<file path="src/rtl/mem_port_arbiter_if.sv">
// Bus bundle between the three memory requesters, the port arbiter and the
// single-port synchronous memory. Requester slices are packed side by side.
interface mem_port_arbiter_if #(
  parameter int ADDR_W = 16,
  parameter int DATA_W = 32,
  parameter int LEN_W  = 8
);
  logic [2:0]          req;
  logic [2:0]          req_we;
  logic [3*ADDR_W-1:0] req_adr;
  logic [3*LEN_W-1:0]  req_len;
  logic [3*DATA_W-1:0] req_wdata;
  logic [2:0]          gnt;
  logic [2:0]          beat;
  logic [2:0]          last;
  logic [2:0]          rvalid;
  logic [DATA_W-1:0]   rdata;
  logic                mem_en;
  logic                mem_we;
  logic [ADDR_W-1:0]   mem_adr;
  logic [DATA_W-1:0]   mem_wdata;
  logic [DATA_W-1:0]   mem_rdata;
  logic                busy;

  modport slave (
    input  req, req_we, req_adr, req_len, req_wdata, mem_rdata,
    output gnt, beat, last, rvalid, rdata, mem_en, mem_we, mem_adr, mem_wdata, busy
  );

  modport master (
    output req, req_we, req_adr, req_len, req_wdata, mem_rdata,
    input  gnt, beat, last, rvalid, rdata, mem_en, mem_we, mem_adr, mem_wdata, busy
  );
endinterface

</file>
<file path="src/rtl/mem_port_arbiter.sv">
// Round-robin burst arbiter for the shared image/filter memory: grants whole
// bursts, walks beat addresses and routes read returns back to the owner.
module mem_port_arbiter #(
  parameter int ADDR_W = 16,
  parameter int DATA_W = 32,
  parameter int LEN_W  = 8
) (
  input  logic              clk,
  input  logic              rst,
  mem_port_arbiter_if.slave bus
);

  typedef enum logic {IDLE, BURST} state_t;

  state_t            state;
  logic [1:0]        id;
  logic [1:0]        rr_ptr;
  logic              we;
  logic [ADDR_W-1:0] base;
  logic [LEN_W-1:0]  len;
  logic [LEN_W:0]    cnt;
  logic [2:0]        gnt_q;
  logic [2:0]        beat_q;
  logic [2:0]        last_q;
  logic              mem_en_q;
  logic              mem_we_q;
  logic [ADDR_W-1:0] mem_adr_q;
  logic              rd_valid;
  logic [1:0]        rd_id;

  logic [1:0]        win;
  logic [2:0]        win_oh;
  logic              win_we;
  logic [ADDR_W-1:0] win_adr;
  logic [LEN_W-1:0]  win_len;
  logic [DATA_W-1:0] own_wdata;
  logic [LEN_W:0]    cnt_next;

  // First requester at or after rr_ptr wins, wrapping 2 -> 0.
  always_comb begin
    case (rr_ptr)
      2'd1:    win = bus.req[1] ? 2'd1 : (bus.req[2] ? 2'd2 : 2'd0);
      2'd2:    win = bus.req[2] ? 2'd2 : (bus.req[0] ? 2'd0 : 2'd1);
      default: win = bus.req[0] ? 2'd0 : (bus.req[1] ? 2'd1 : 2'd2);
    endcase
  end

  always_comb begin
    win_oh    = 3'b001 << win;
    win_we    = 1'b0;
    win_adr   = '0;
    win_len   = '0;
    own_wdata = '0;
    cnt_next  = cnt + 1'b1;
    case (win)
      2'd0: begin
        win_we  = bus.req_we[0];
        win_adr = bus.req_adr[0 +: ADDR_W];
        win_len = bus.req_len[0 +: LEN_W];
      end
      2'd1: begin
        win_we  = bus.req_we[1];
        win_adr = bus.req_adr[ADDR_W +: ADDR_W];
        win_len = bus.req_len[LEN_W +: LEN_W];
      end
      default: begin
        win_we  = bus.req_we[2];
        win_adr = bus.req_adr[2*ADDR_W +: ADDR_W];
        win_len = bus.req_len[2*LEN_W +: LEN_W];
      end
    endcase
    case (id)
      2'd0:    own_wdata = bus.req_wdata[0 +: DATA_W];
      2'd1:    own_wdata = bus.req_wdata[DATA_W +: DATA_W];
      default: own_wdata = bus.req_wdata[2*DATA_W +: DATA_W];
    endcase
  end

  // Outputs are registered one cycle ahead: the IDLE->BURST edge already loads beat 0.
  always_ff @(posedge clk or negedge rst) begin
    if (!rst) begin
      state     <= IDLE;
      id        <= '0;
      rr_ptr    <= '0;
      we        <= 1'b0;
      base      <= '0;
      len       <= '0;
      cnt       <= '0;
      gnt_q     <= '0;
      beat_q    <= '0;
      last_q    <= '0;
      mem_en_q  <= 1'b0;
      mem_we_q  <= 1'b0;
      mem_adr_q <= '0;
    end else begin
      case (state)
        IDLE: begin
          if (|bus.req) begin
            state     <= BURST;
            id        <= win;
            we        <= win_we;
            base      <= win_adr;
            len       <= win_len;
            cnt       <= '0;
            gnt_q     <= win_oh;
            beat_q    <= win_oh;
            last_q    <= (win_len == '0) ? win_oh : 3'b000;
            mem_en_q  <= 1'b1;
            mem_we_q  <= win_we;
            mem_adr_q <= win_adr;
          end
        end
        BURST: begin
          if (cnt == {1'b0, len}) begin
            state     <= IDLE;
            rr_ptr    <= (id == 2'd2) ? 2'd0 : id + 2'd1;
            gnt_q     <= '0;
            beat_q    <= '0;
            last_q    <= '0;
            mem_en_q  <= 1'b0;
            mem_we_q  <= 1'b0;
            mem_adr_q <= '0;
          end else begin
            cnt       <= cnt_next;
            mem_adr_q <= base + ADDR_W'(cnt_next);
            last_q    <= (cnt_next == {1'b0, len}) ? gnt_q : 3'b000;
          end
        end
        default: state <= IDLE;
      endcase
    end
  end

  // Return path is independent of the FSM so the last read beat's valid
  // still lands while the next burst is being set up.
  always_ff @(posedge clk or negedge rst) begin
    if (!rst) begin
      rd_valid <= 1'b0;
      rd_id    <= '0;
    end else begin
      rd_valid <= mem_en_q & ~mem_we_q;
      rd_id    <= id;
    end
  end

  assign bus.gnt       = gnt_q;
  assign bus.beat      = beat_q;
  assign bus.last      = last_q;
  assign bus.mem_en    = mem_en_q;
  assign bus.mem_we    = mem_we_q;
  assign bus.mem_adr   = mem_adr_q;
  assign bus.mem_wdata = mem_en_q ? own_wdata : '0;
  assign bus.busy      = (state == BURST);
  assign bus.rvalid    = rd_valid ? (3'b001 << rd_id) : 3'b000;
  // mem_rdata is already the memory's output register; forward it while valid.
  assign bus.rdata     = rd_valid ? bus.mem_rdata : '0;

endmodule

</file>
<file path="src/flat_wrapper.sv">
// flat-port wrapper written by rule: the top's interface ports become plain ports
module mem_port_arbiter_flat 
#(
  parameter int ADDR_W = 16,
  parameter int DATA_W = 32,
  parameter int LEN_W  = 8
)
  (clk, rst, bus_req, bus_req_we, bus_req_adr, bus_req_len, bus_req_wdata, bus_mem_rdata, bus_gnt, bus_beat, bus_last, bus_rvalid, bus_rdata, bus_mem_en, bus_mem_we, bus_mem_adr, bus_mem_wdata, bus_busy);
  mem_port_arbiter_if #(.ADDR_W(ADDR_W), .DATA_W(DATA_W), .LEN_W(LEN_W)) bus_i ();
  input  logic clk;
  input  logic rst;
  input wire logic [$bits(bus_i.req)-1:0] bus_req;
  input wire logic [$bits(bus_i.req_we)-1:0] bus_req_we;
  input wire logic [$bits(bus_i.req_adr)-1:0] bus_req_adr;
  input wire logic [$bits(bus_i.req_len)-1:0] bus_req_len;
  input wire logic [$bits(bus_i.req_wdata)-1:0] bus_req_wdata;
  input wire logic [$bits(bus_i.mem_rdata)-1:0] bus_mem_rdata;
  output wire logic [$bits(bus_i.gnt)-1:0] bus_gnt;
  output wire logic [$bits(bus_i.beat)-1:0] bus_beat;
  output wire logic [$bits(bus_i.last)-1:0] bus_last;
  output wire logic [$bits(bus_i.rvalid)-1:0] bus_rvalid;
  output wire logic [$bits(bus_i.rdata)-1:0] bus_rdata;
  output wire logic [$bits(bus_i.mem_en)-1:0] bus_mem_en;
  output wire logic [$bits(bus_i.mem_we)-1:0] bus_mem_we;
  output wire logic [$bits(bus_i.mem_adr)-1:0] bus_mem_adr;
  output wire logic [$bits(bus_i.mem_wdata)-1:0] bus_mem_wdata;
  output wire logic [$bits(bus_i.busy)-1:0] bus_busy;
  assign bus_i.req = bus_req;
  assign bus_i.req_we = bus_req_we;
  assign bus_i.req_adr = bus_req_adr;
  assign bus_i.req_len = bus_req_len;
  assign bus_i.req_wdata = bus_req_wdata;
  assign bus_i.mem_rdata = bus_mem_rdata;
  assign bus_gnt = bus_i.gnt;
  assign bus_beat = bus_i.beat;
  assign bus_last = bus_i.last;
  assign bus_rvalid = bus_i.rvalid;
  assign bus_rdata = bus_i.rdata;
  assign bus_mem_en = bus_i.mem_en;
  assign bus_mem_we = bus_i.mem_we;
  assign bus_mem_adr = bus_i.mem_adr;
  assign bus_mem_wdata = bus_i.mem_wdata;
  assign bus_busy = bus_i.busy;
  mem_port_arbiter #(.ADDR_W(ADDR_W), .DATA_W(DATA_W), .LEN_W(LEN_W)) u_core (.clk(clk), .rst(rst), .bus(bus_i));
endmodule
</file>
<file path="config.mk">
export PLATFORM = ihp-sg13g2
export DESIGN_NAME = mem_port_arbiter_flat
export DESIGN_NICKNAME = d
export VERILOG_FILES = /design/src/rtl/mem_port_arbiter_if.sv /design/src/rtl/mem_port_arbiter.sv /design/src/flat_wrapper.sv
export SDC_FILE = /design/constraint.sdc
export NUM_CORES = 1
export LEC_CHECK = 0
export BUFFER_PORTS_ARGS = -buffer_cell sg13g2_buf_2
export CORE_UTILIZATION = 44
export DETAILED_ROUTE_END_ITERATION = 10
export PLACE_DENSITY = 0.79
export RECOVER_POWER = 50
export REMOVE_ABC_BUFFERS = 1
export SETUP_SLACK_MARGIN = 0.5
export SLEW_MARGIN = 20
export SYNTH_ARGS = -nofsm -noshare
export SYNTH_HDL_FRONTEND = slang
export SYNTH_SLANG_ARGS = --single-unit
</file>
<file path="constraint.sdc">
create_clock -name clk -period 1.74 [get_ports clk]
set_input_delay 0.174 -clock clk [delete_from_list [all_inputs] [get_ports clk]]
set_output_delay 0.174 -clock clk [all_outputs]
set_load 0.02 [all_outputs]
</file>
==> results of run 1 <==
## layout make-up
type                       count  area [um2]
clock buffer                  17         749
clock inverter                15        81.6
fill                         937        5470
inverter                      24         138
multi-input combinational    601        6170
sequential                    65        3200
timing repair buffer         502        5490
## metrics by stage
stage / std cells / hold WS (ns) / setup slack (ns) / power (W) / TNS [ns]
final: 1224 / 0.130 / -0.139 / 0.0128 / -0.819
after global routing: 1224 / 0.108 / -0.249 / 0.0134 / -1.89
after CTS: 1206 / 0.0981 / 0.0835 / 0.0119 / 0
after detailed placement: 1122 / 0.306 / -0.0151 / 0.00845 / -0.0485
after global placement: 1122 / 0.301 / 0.0531 / 0.00836 / 0
after floorplan: 690 / 0.271 / -1.07 / 0.00650 / -30.58
## kinds of logic after synthesis
kind of cell           count (synthesis)
AO/OA/AOI/OAI                        228
XOR/XNOR                              31
buffers and inverters                 95
flip-flops                            65
multiplexers                          13
AND/OR/NAND/NOR                      329
## state kept, by name, indices dropped and copies added, names as in the netlist
name / count
u_core.base: 16
u_core.bus.mem_adr: 16
u_core.cnt: 9
u_core.len: 8
u_core.bus.gnt: 3
u_core.bus.last: 3
u_core.id: 2
u_core.rd_id: 2
u_core.rr_ptr: 2
u_core.bus.busy: 1
u_core.bus.mem_en: 1
u_core.bus.mem_we: 1
u_core.rd_valid: 1
## critical path, stage by stage, from the launching register on
cell and delay, ns:
dfrbpq_2 0.22, nand3_1 0.19, buf_1 0.13, nor3_2 0.13
a221oi_1 0.14, buf_1 0.11, nand3_1 0.05, o21ai_1 0.11
o21ai_1 0.24, nand2_1 0.17, buf_8 0.12, a21o_1 0.12
nand3_1 0.05
## routing by layer
metal | up-vias | part of all wire, % | GRT usage (%) | wire length, um
Metal5 | - | 0.17 | 0 | 67
Metal3 | 533 | 37 | 18.1 | 14000
Metal4 | 10 | 10 | 0.704 | 3930
Metal1 | 3563 | - | - | -
Metal2 | 3585 | 53 | 34.3 | 20300
## power by group through the flow
stage | combinational [W] | sequential, W | clock, W
after floorplan | 0.00277 | 0.00372 | 0
after global placement | 0.00496 | 0.00341 | 0
after detailed placement | 0.00502 | 0.00343 | 0
after CTS | 0.00646 | 0.00343 | 0.00200
after global routing | 0.00784 | 0.00352 | 0.00208
final | 0.00738 | 0.00346 | 0.00199
## synth_stat cells, drive strengths merged (10+ instances only)
cell type	number
dfrbpq	65
nand2	83
nand3	21
nor2	33
a21oi	79
a22oi	13
nand4	10
and2	84
or2	10
nor2b	39
nor3	14
o21ai	102
inv	24
a21o	15
xnor2	25
mux2	13
buf	71
a221oi	19
nand2b	18
## repair_timing
| item | in CTS | in global routing |
|---|---|---|
| setup buffers | 52 | 18 |
| resized for setup | 135 | 108 |
| pin swaps | 62 | 79 |
| endpoints found under the setup margin | 96 | 107 |
## final timing paths
check | start | to | slack (ns)
min | bus_req_adr[8] | u_core.base[8]$_DFFE_PN0P_ | 0.13
max | u_core.cnt[2]$_DFFE_PN0P_ | u_core.bus.mem_adr[15]$_DFFE_PN0P_ | -0.14
max reg2reg | u_core.cnt[2]$_DFFE_PN0P_ | u_core.bus.mem_adr[15]$_DFFE_PN0P_ | -0.14
min in group asynchronous | rst | u_core.bus.mem_adr[8]$_DFFE_PN0P_ | 0.21
min reg2reg | u_core.bus.last[2]$_DFFE_PN0P_ | u_core.bus.last[2]$_DFFE_PN0P_ | 0.33
max in group asynchronous | rst | u_core.bus.last[0]$_DFFE_PN0P_ | 0.96
==> results.cfg, run 1 <==
[die]
die-height_um = 184
die-area_um2 = 33700
die_x_um = 184
initial_core_util_pct = 45.6
num_rows = 38
core_um2 = 21300
tap_cells = 0
ioPinCount = 303

[cells_and_area]
area_delta_synth_final_pct = 62.9
final_common_cell = buf_2
stdcell_area_um2 = 15800
antenna_cells = 0
final_cell_mix = buf_2, buf_1, o21ai_1, nand2_1, and2_1
layout-drive-gt1-share_pct = 36.9
fin_nets = 1419
utilization_pct = 74.3

[logic_synthesis]
synthCells = 761
synth_area_leader_cell = dfrbpq_1
synth_area_leaders = dfrbpq_1, o21ai_1, and2_1, a21oi_1, nand2_1
syn_area_um2 = 9720
synth.top_cell.area_share_pct = 32.8
synth_seq_cells = 65
ys_warn_count = 1
ys.flop_type = dfrbpq_1
synth_xor_area_share_pct = 4.63
synth_comb_area_leader = simple AND/OR/NAND/NOR gates
yosys.area_share.simple_pct = 29.7
synth_cell_types = 32
synth_compound_area_share_pct = 23.3
ys_seq_area_share_pct = 32.8
synthMuxAreaShare_pct = 2.43
synth.avg_cell_area_um2 = 12.8

[cts]
clock_sinks = 65
cts-root-buf = buf_8
insertion_delay_ns = 0.30
clkTransAtPathRegs_ns = 0.03
cts_tree = built
clockBufferDepth = 2
cts_inserted_buffers = 17
hold_buffers = 0
h-tree-depth = 4

[place]
dp_hpwl_um = 26100
gp_congestion = 0.594
place_area_um2 = 12900
numPortBuffers = 302

[detailed_routing]
wl_per_cell_um = 31.3
drt-pass1-iter-count = 5
antenna_left = 0
num_vias = 7691
drc = 0
drt_iter0_drc = 760
viasPerCell = 6.28
routed_wl_um = 38300

[power_and_ir_drop]
seqPwrFrac_pct = 26.9
p_switching_w = 0.00464
pwr-share-clk_pct = 15.5
power_density_nw_per_um2 = 810
p_leak_nw = 508
switching_share_pct = 36.2
power_frac_comb_pct = 57.6
p_int_w = 0.00819
ir_worst_vdd_mv = 11.8

[worst_hold_path]
hp-class = primary input to register
worstHoldPathCells = 3

[run]
maxCapViolCount = 0

[grt]
globalRouteOverflowTotal = 0
grt_max_degree = 17
grt_first_pass_wirelength_um = 48600
first_global_vias = 6884
grt_usage_pct = 12.8
antenna_found_initial = 0

[critical_path]
cp_max_fo = 8
worst_ep_arrival_time_ns = 2.05
rr_worst_depth = 12
start_kind = register
crit_type = register to register
worstPathRequired_ns = 1.91
critPathCaptureType = register

[sta]
drv_slew = 0
worst_pin_slew_ns = 0.414
hold_viol = 0
clock_skew_ns = 0.00949
worst_slack_ns = -0.139
drv_fanout = 1
rsz0062_at_grt = true
relSlewSlack_pct = 83.5
finalCritPeriodShare_pct = 108
max_freq_mhz = 532
fin_crit_ns = 1.88
setup_viol = 9

[status]
violations = max-fanout violations, negative setup slack
status = finished, violations left
No activity file was read; power rests on OpenSTA's default activity.
==> inputs of run 2 (changes only) <==
- ABC_AREA: default -> 1
- CAP_MARGIN: default -> 20
- CORE_UTILIZATION: 44 -> 42
- PLACE_DENSITY: 0.79 -> 0.78
==> run 2 against run 1 <==
Against the previous run: critical path type unchanged; clock skew is 0.0010 ns lower; wire length is 5.7% lower; sequential share of layout area up 1.4 points; the flow still finishes with violations (max-fanout violations, negative setup slack); power fell by 6.0%.
==> results.cfg, run 2 <==
[status]
status = finished, violations left
violations = max-fanout violations, negative setup slack

[logic_synthesis]
synth.top_cell.area_share_pct = 38.1
synthMuxAreaShare_pct = 0.434
yosysMostFrequentCell = nand2_1
synth_seq_cells = 65
synth_area_leader_cell = dfrbpq_1
synth_comb_area_leader = compound AO/OA/AOI/OAI gates
synthCells = 670
yosys.area_share.simple_pct = 22.5
syn_area_um2 = 8360
synth_compound_area_share_pct = 23.0
ys_warn_count = 1
ys_seq_area_share_pct = 38.1
synth.avg_cell_area_um2 = 12.5
synth_common_cells = nand2_1, inv_1, dfrbpq_1, a22oi_1, a21oi_1
synth_xor_area_share_pct = 4.17
synth_cell_types = 29
synth_area_leaders = dfrbpq_1, nand2_1, a22oi_1, inv_1, a21oi_1
ys.flop_type = dfrbpq_1

[detailed_routing]
antenna_left = 0
drc = 0
drt-pass1-iter-count = 5
num_vias = 7212
drt_iter0_drc = 648
routed_wl_um = 36100
viasPerCell = 6.05
wl_per_cell_um = 30.3

[die]
die-area_um2 = 31000
tap_cells = 0
core_um2 = 19100
num_rows = 36
die-height_um = 176
initial_core_util_pct = 43.7
die_x_um = 176
ioPinCount = 303

[worst_hold_path]
hp-start = bus_req_we[1]
min_delay_worst_endpoint = u_core.bus.mem_we$_DFFE_PN0P_
hp-class = primary input to register
worstHoldPathCells = 3

[place]
numPortBuffers = 302
place_area_um2 = 11700
dp_hpwl_um = 23400
placed_cells = 1051
dp_slack_ns = -0.210
gp_congestion = 0.583

[sta]
fin_crit_ns = 2.14
setup_viol = 15
relSlewSlack_pct = 90.0
rsz0062_at_grt = true
clock_skew_ns = 0.00848
max_freq_mhz = 467
finalCritPeriodShare_pct = 123
timing.hold.ws_ns = 0.0656
drv_slew = 0
setup_tns_ns = -4.49
drv_fanout = 1
worst_slack_ns = -0.399
hold_viol = 0
worst_pin_slew_ns = 0.252

[grt]
metal3_usage_pct = 19.9
grt_max_degree = 17
grt.metal4_usage_pct = 0.408
grt_usage_pct = 13.3
globalRouteOverflowTotal = 0
antenna_found_initial = 0
first_global_vias = 6352
grt_first_pass_wirelength_um = 46600
busiest_layer = Metal2
metal2_usage_pct = 34.6

[cts]
cts-root-buf = buf_8
clockBufferDepth = 2
clock_sinks = 65
cts_inserted_buffers = 17
cts_tree = built
insertion_delay_ns = 0.29
h-tree-depth = 4
clkTransAtPathRegs_ns = 0.03

[cells_and_area]
fin_cells = 1193
final_common_cell = buf_2
final_cell_mix = buf_2, buf_1, inv_1, nand2_1, a22oi_1
nFillCells = 804
area_delta_synth_final_pct = 77.0
fin_nets = 1388
stdcell_area_um2 = 14800
antenna_cells = 0
layout-drive-gt1-share_pct = 40.7

[critical_path]
r2r_setup_slack_ns = -0.40
crit_type = register to register
worstPathRequired_ns = 1.90
start_kind = register
cp_max_fo = 4
worst_ep_arrival_time_ns = 2.30
rr_worst_depth = 18
regToRegStartpoint = u_core.cnt[0]$_DFFE_PN0P_
critPathCaptureType = register
r2r_end = u_core.bus.mem_adr[12]$_DFFE_PN0P_

[run]
maxCapViolCount = 0

[power_and_ir_drop]
ir_worst_vdd_mv = 13.1
power_density_nw_per_um2 = 815
p_leak_nw = 428
[run 2: layout make-up]
type / count / area (um2) / area share [%]
inverter: 114 / 704 / 4.76
sequential: 65 / 3190 / 21.6
multi-input combinational: 450 / 4540 / 30.7
clock buffer: 17 / 749 / 5.07
timing repair buffer: 532 / 5520 / 37.3
clock inverter: 15 / 81.6 / 0.552
[run 2: what timing repair did]
action,4_1_cts,5_1_grt
setup buffers,89,21
hold buffers,0,0
resized for setup,148,111
pin swaps,53,52
endpoints found under the setup margin,113,114
[run 2: metal layers]
layer	up-vias	share of wire, %	routed length [um]
Metal1	3309	-	-
Metal2	3343	51	18300
Metal3	556	40	14400
Metal4	4	9.5	3440
Metal5	-	0.064	23
[run 2: worst max path at each step]
stage | endpoint | slack, ns | from
after floorplan | u_core.bus.mem_adr[14]$_DFFE_PN0P_ | -0.28 | u_core.cnt[0]$_DFFE_PN0P_
after global placement | u_core.bus.mem_adr[13]$_DFFE_PN0P_ | -0.13 | u_core.cnt[2]$_DFFE_PN0P_
after detailed placement | u_core.bus.mem_adr[14]$_DFFE_PN0P_ | -0.21 | u_core.cnt[0]$_DFFE_PN0P_
after CTS | u_core.bus.mem_adr[13]$_DFFE_PN0P_ | -0.14 | u_core.cnt[0]$_DFFE_PN0P_
final | u_core.bus.mem_adr[12]$_DFFE_PN0P_ | -0.40 | u_core.cnt[0]$_DFFE_PN0P_
after global routing | u_core.bus.mem_adr[14]$_DFFE_PN0P_ | -0.53 | u_core.cnt[0]$_DFFE_PN0P_
[run 2: cell families (layout without fill, tap and decap cells)]
family / Yosys count / in the layout
xor+xnor: 24 / 24
mux: 2 / 2
buf+inv: 155 / 678
simple gates: 232 / 232
compound gates: 192 / 192
flops: 65 / 65
[run 2: report_power, final]
group / internal [W] / total, W / switching, W
Combinational: 0.00316 / 0.00674 / 0.00358
Clock: 0.00140 / 0.00201 / 0.000612
Sequential: 0.00299 / 0.00330 / 0.000309
Total: 0.00755 / 0.0121 / 0.00450
[run 2: worst max-delay path, cell delays in order, from the launching register on]
cell      delay, ns
dfrbpq_2       0.20
nand3_1        0.11
buf_4          0.12
buf_1          0.08
nand3_1        0.06
nand2_2        0.07
o21ai_1        0.17
nand2_2        0.11
nand3_1        0.07
nand3_1        0.14
nand3_1        0.11
nand3_1        0.13
nand2_2        0.06
nand4_1        0.15
buf_2          0.13
buf_2          0.08
nand2_2        0.03
nand3_1        0.10
a22oi_1        0.10
[run 2: stage by stage]
| step | util, % | total power (W) |
|---|---|---|
| floorplan | - | 0.00577 |
| global placement | 60.9 | 0.00763 |
| detailed placement | 60.9 | 0.00770 |
| CTS | 72.8 | 0.0108 |
| global route | 77.3 | 0.0126 |
| finish | 77.3 | 0.0121 |
==> inputs of run 3 (changes only) <==
- RECOVER_POWER: 50 -> default
==> run 3 against run 2 <==
Against the previous run: the flow still finishes with violations (max-fanout violations, negative setup slack); critical path type unchanged; utilization increased by 0.35 points; cell area up 0.45%; count of clock-buffer cells in the layout unchanged; via count rose by 0.46%; power increased by 0.56%; sequential share of layout area fell by 0.073 points; setup slack lost 0.0091 ns; critical path depth unchanged; clock skew is 0.0042 ns higher; critical endpoint unchanged; combinational power is 1% higher; largest cell class unchanged; register-to-register slack is essentially flat; global-route usage did not move; highest routed layer unchanged.
==> results.cfg, run 3 (synthesis gave the netlist of run 2 again) <==
[status]
status = finished, violations left
violations = max-fanout violations, negative setup slack

[critical_path]
r2r_end = u_core.bus.mem_adr[12]$_DFFE_PN0P_
regToRegStartpoint = u_core.cnt[0]$_DFFE_PN0P_
crit_type = register to register
cp_max_fo = 4
r2r_setup_slack_ns = -0.41
worstPathRequired_ns = 1.90
start_kind = register
critPathCaptureType = register
worst_ep_arrival_time_ns = 2.31
rr_worst_depth = 18

[power_and_ir_drop]
seqPwrFrac_pct = 27.3
power_frac_comb_pct = 56.2
p_switching_w = 0.00451
pwr-share-clk_pct = 16.6
ir_worst_vdd_mv = 13.2
p_int_w = 0.00761
power_density_nw_per_um2 = 816
switching_share_pct = 37.2
p_leak_nw = 429

[cells_and_area]
area_delta_synth_final_pct = 77.8
nFillCells = 780
final_common_cell = buf_2
fin_cells = 1193
antenna_cells = 0
final_cell_mix = buf_2, buf_1, inv_1, nand2_1, a22oi_1
fin_nets = 1388
layout-drive-gt1-share_pct = 43.8

[grt]
grt_usage_pct = 13.3
grt_first_pass_wirelength_um = 46600
grt_max_degree = 17
globalRouteOverflowTotal = 0
first_global_vias = 6352
antenna_found_initial = 0

[sta]
drv_slew = 0
clock_skew_ns = 0.0127
setup_viol = 15
hold_viol = 0
finalCritPeriodShare_pct = 123
max_freq_mhz = 465
drv_fanout = 1
worst_slack_ns = -0.408
relSlewSlack_pct = 90.0
timing.hold.ws_ns = 0.0689
rsz0062_at_grt = true
worst_pin_slew_ns = 0.252
fin_crit_ns = 2.15

[die]
initial_core_util_pct = 43.7
ioPinCount = 303
num_rows = 36
die-height_um = 176
die-area_um2 = 31000
tap_cells = 0
core_um2 = 19100
die_x_um = 176

[detailed_routing]
wirelength_metal2_um = 18300
drt_iter0_drc = 682
viasPerCell = 6.07
num_vias = 7245
drc = 0
drt-pass1-iter-count = 5
route.metal3.wl_um = 14300
wl_per_cell_um = 30.3
antenna_left = 0
route.metal4.wl_um = 3490
routed_wl_um = 36100

[cts]
cts_inserted_buffers = 17
cts_tree = built
clock_sinks = 65
clkTransAtPathRegs_ns = 0.03
insertion_delay_ns = 0.30
hold_buffers = 0
cts-root-buf = buf_8
h-tree-depth = 4
clockBufferDepth = 2

[worst_hold_path]
min_delay_worst_endpoint = u_core.bus.mem_we$_DFFE_PN0P_
worstHoldPathCells = 3
hp-start = bus_req_we[1]
hp-class = primary input to register

[place]
gp_congestion = 0.583
dp_slack_ns = -0.210
dp_hpwl_um = 23400
numPortBuffers = 302
placed_cells = 1051

[run]
maxCapViolCount = 0
-- run 3: changes by cell type in the layout (fill, tap and decap cells not counted) --
cell / before / now
dfrbpq_1: 62 / 60
buf_1: 180 / 146
dfrbpq_2: 3 / 5
inv_2: 14 / 15
buf_2: 290 / 324
inv_1: 110 / 109
-- run 3: power groups by stage --
stage	clock network, W	logic, W	registers (W)
3_3_place_gp	0	0.00437	0.00327
5_1_grt	0.00208	0.00725	0.00335
3_5_place_dp	0	0.00442	0.00328
6_report	0.00201	0.00681	0.00330
2_1_floorplan	0	0.00235	0.00342
4_1_cts	0.00199	0.00557	0.00328
-- run 3: worst max path at each step --
| stage | startpoint | end | slack (ns) | depth (start not counted) |
|---|---|---|---|---|
| finish | u_core.cnt[0]$_DFFE_PN0P_ | u_core.bus.mem_adr[12]$_DFFE_PN0P_ | -0.41 | 18 |
| global route | u_core.cnt[0]$_DFFE_PN0P_ | u_core.bus.mem_adr[14]$_DFFE_PN0P_ | -0.53 | 17 |
| CTS | u_core.cnt[0]$_DFFE_PN0P_ | u_core.bus.mem_adr[13]$_DFFE_PN0P_ | -0.14 | 20 |
| detailed placement | u_core.cnt[0]$_DFFE_PN0P_ | u_core.bus.mem_adr[14]$_DFFE_PN0P_ | -0.21 | 18 |
| global placement | u_core.cnt[2]$_DFFE_PN0P_ | u_core.bus.mem_adr[13]$_DFFE_PN0P_ | -0.13 | 18 |
| floorplan | u_core.cnt[0]$_DFFE_PN0P_ | u_core.bus.mem_adr[14]$_DFFE_PN0P_ | -0.28 | 18 |
-- run 3: layout make-up --
class | instances | area [um2] | area share (%)
clock inverter | 15 | 81.6 | 0.550
sequential | 65 | 3190 | 21.5
multi-input combinational | 450 | 4540 | 30.6
clock buffer | 17 | 749 | 5.04
timing repair buffer | 532 | 5580 | 37.6
inverter | 114 | 706 | 4.75
-- run 3: worst max-delay path, cell delays in order (launching register included) --
cell and delay, ns:
dfrbpq_2 0.20, nand3_1 0.11, buf_4 0.12, buf_1 0.08, nand3_1 0.06, nand2_2 0.07, o21ai_1 0.18, nand2_2 0.11
nand3_1 0.07, nand3_1 0.14, nand3_1 0.11, nand3_1 0.13, nand2_2 0.06, nand4_1 0.15, buf_2 0.13, buf_2 0.08
nand2_2 0.03, nand3_1 0.10, a22oi_1 0.10
-- run 3: what timing repair did --
item,CTS,global route
setup buffers,89,21
resized for setup,148,111
gates cloned,0,0
setup endpoints to repair,113,114
pin swaps,53,52
-- run 3: stage by stage --
| step | util, % | cell area (um2) | setup TNS (ns) | total power, W |
|---|---|---|---|---|
| 3_5_place_dp | 60.9 | 11700 | -1.04 | 0.00770 |
| 5_1_grt | 77.6 | 14900 | -6.73 | 0.0127 |
| 6_report | 77.6 | 14900 | -4.61 | 0.0121 |
| 3_3_place_gp | 60.9 | 11700 | -0.473 | 0.00763 |
| 2_1_floorplan | - | 8010 | -2.23 | 0.00577 |
| 4_1_cts | 72.8 | 13900 | -1.06 | 0.0108 |
-- run 3: layer usage --
layer | GRT usage [%] | part of all wire, % | vias up
Metal1 | - | - | 3306
Metal2 | 34.6 | 51 | 3341
Metal3 | 19.9 | 40 | 592
Metal4 | 0.408 | 9.7 | 6
Metal5 | 0 | 0.058 | -
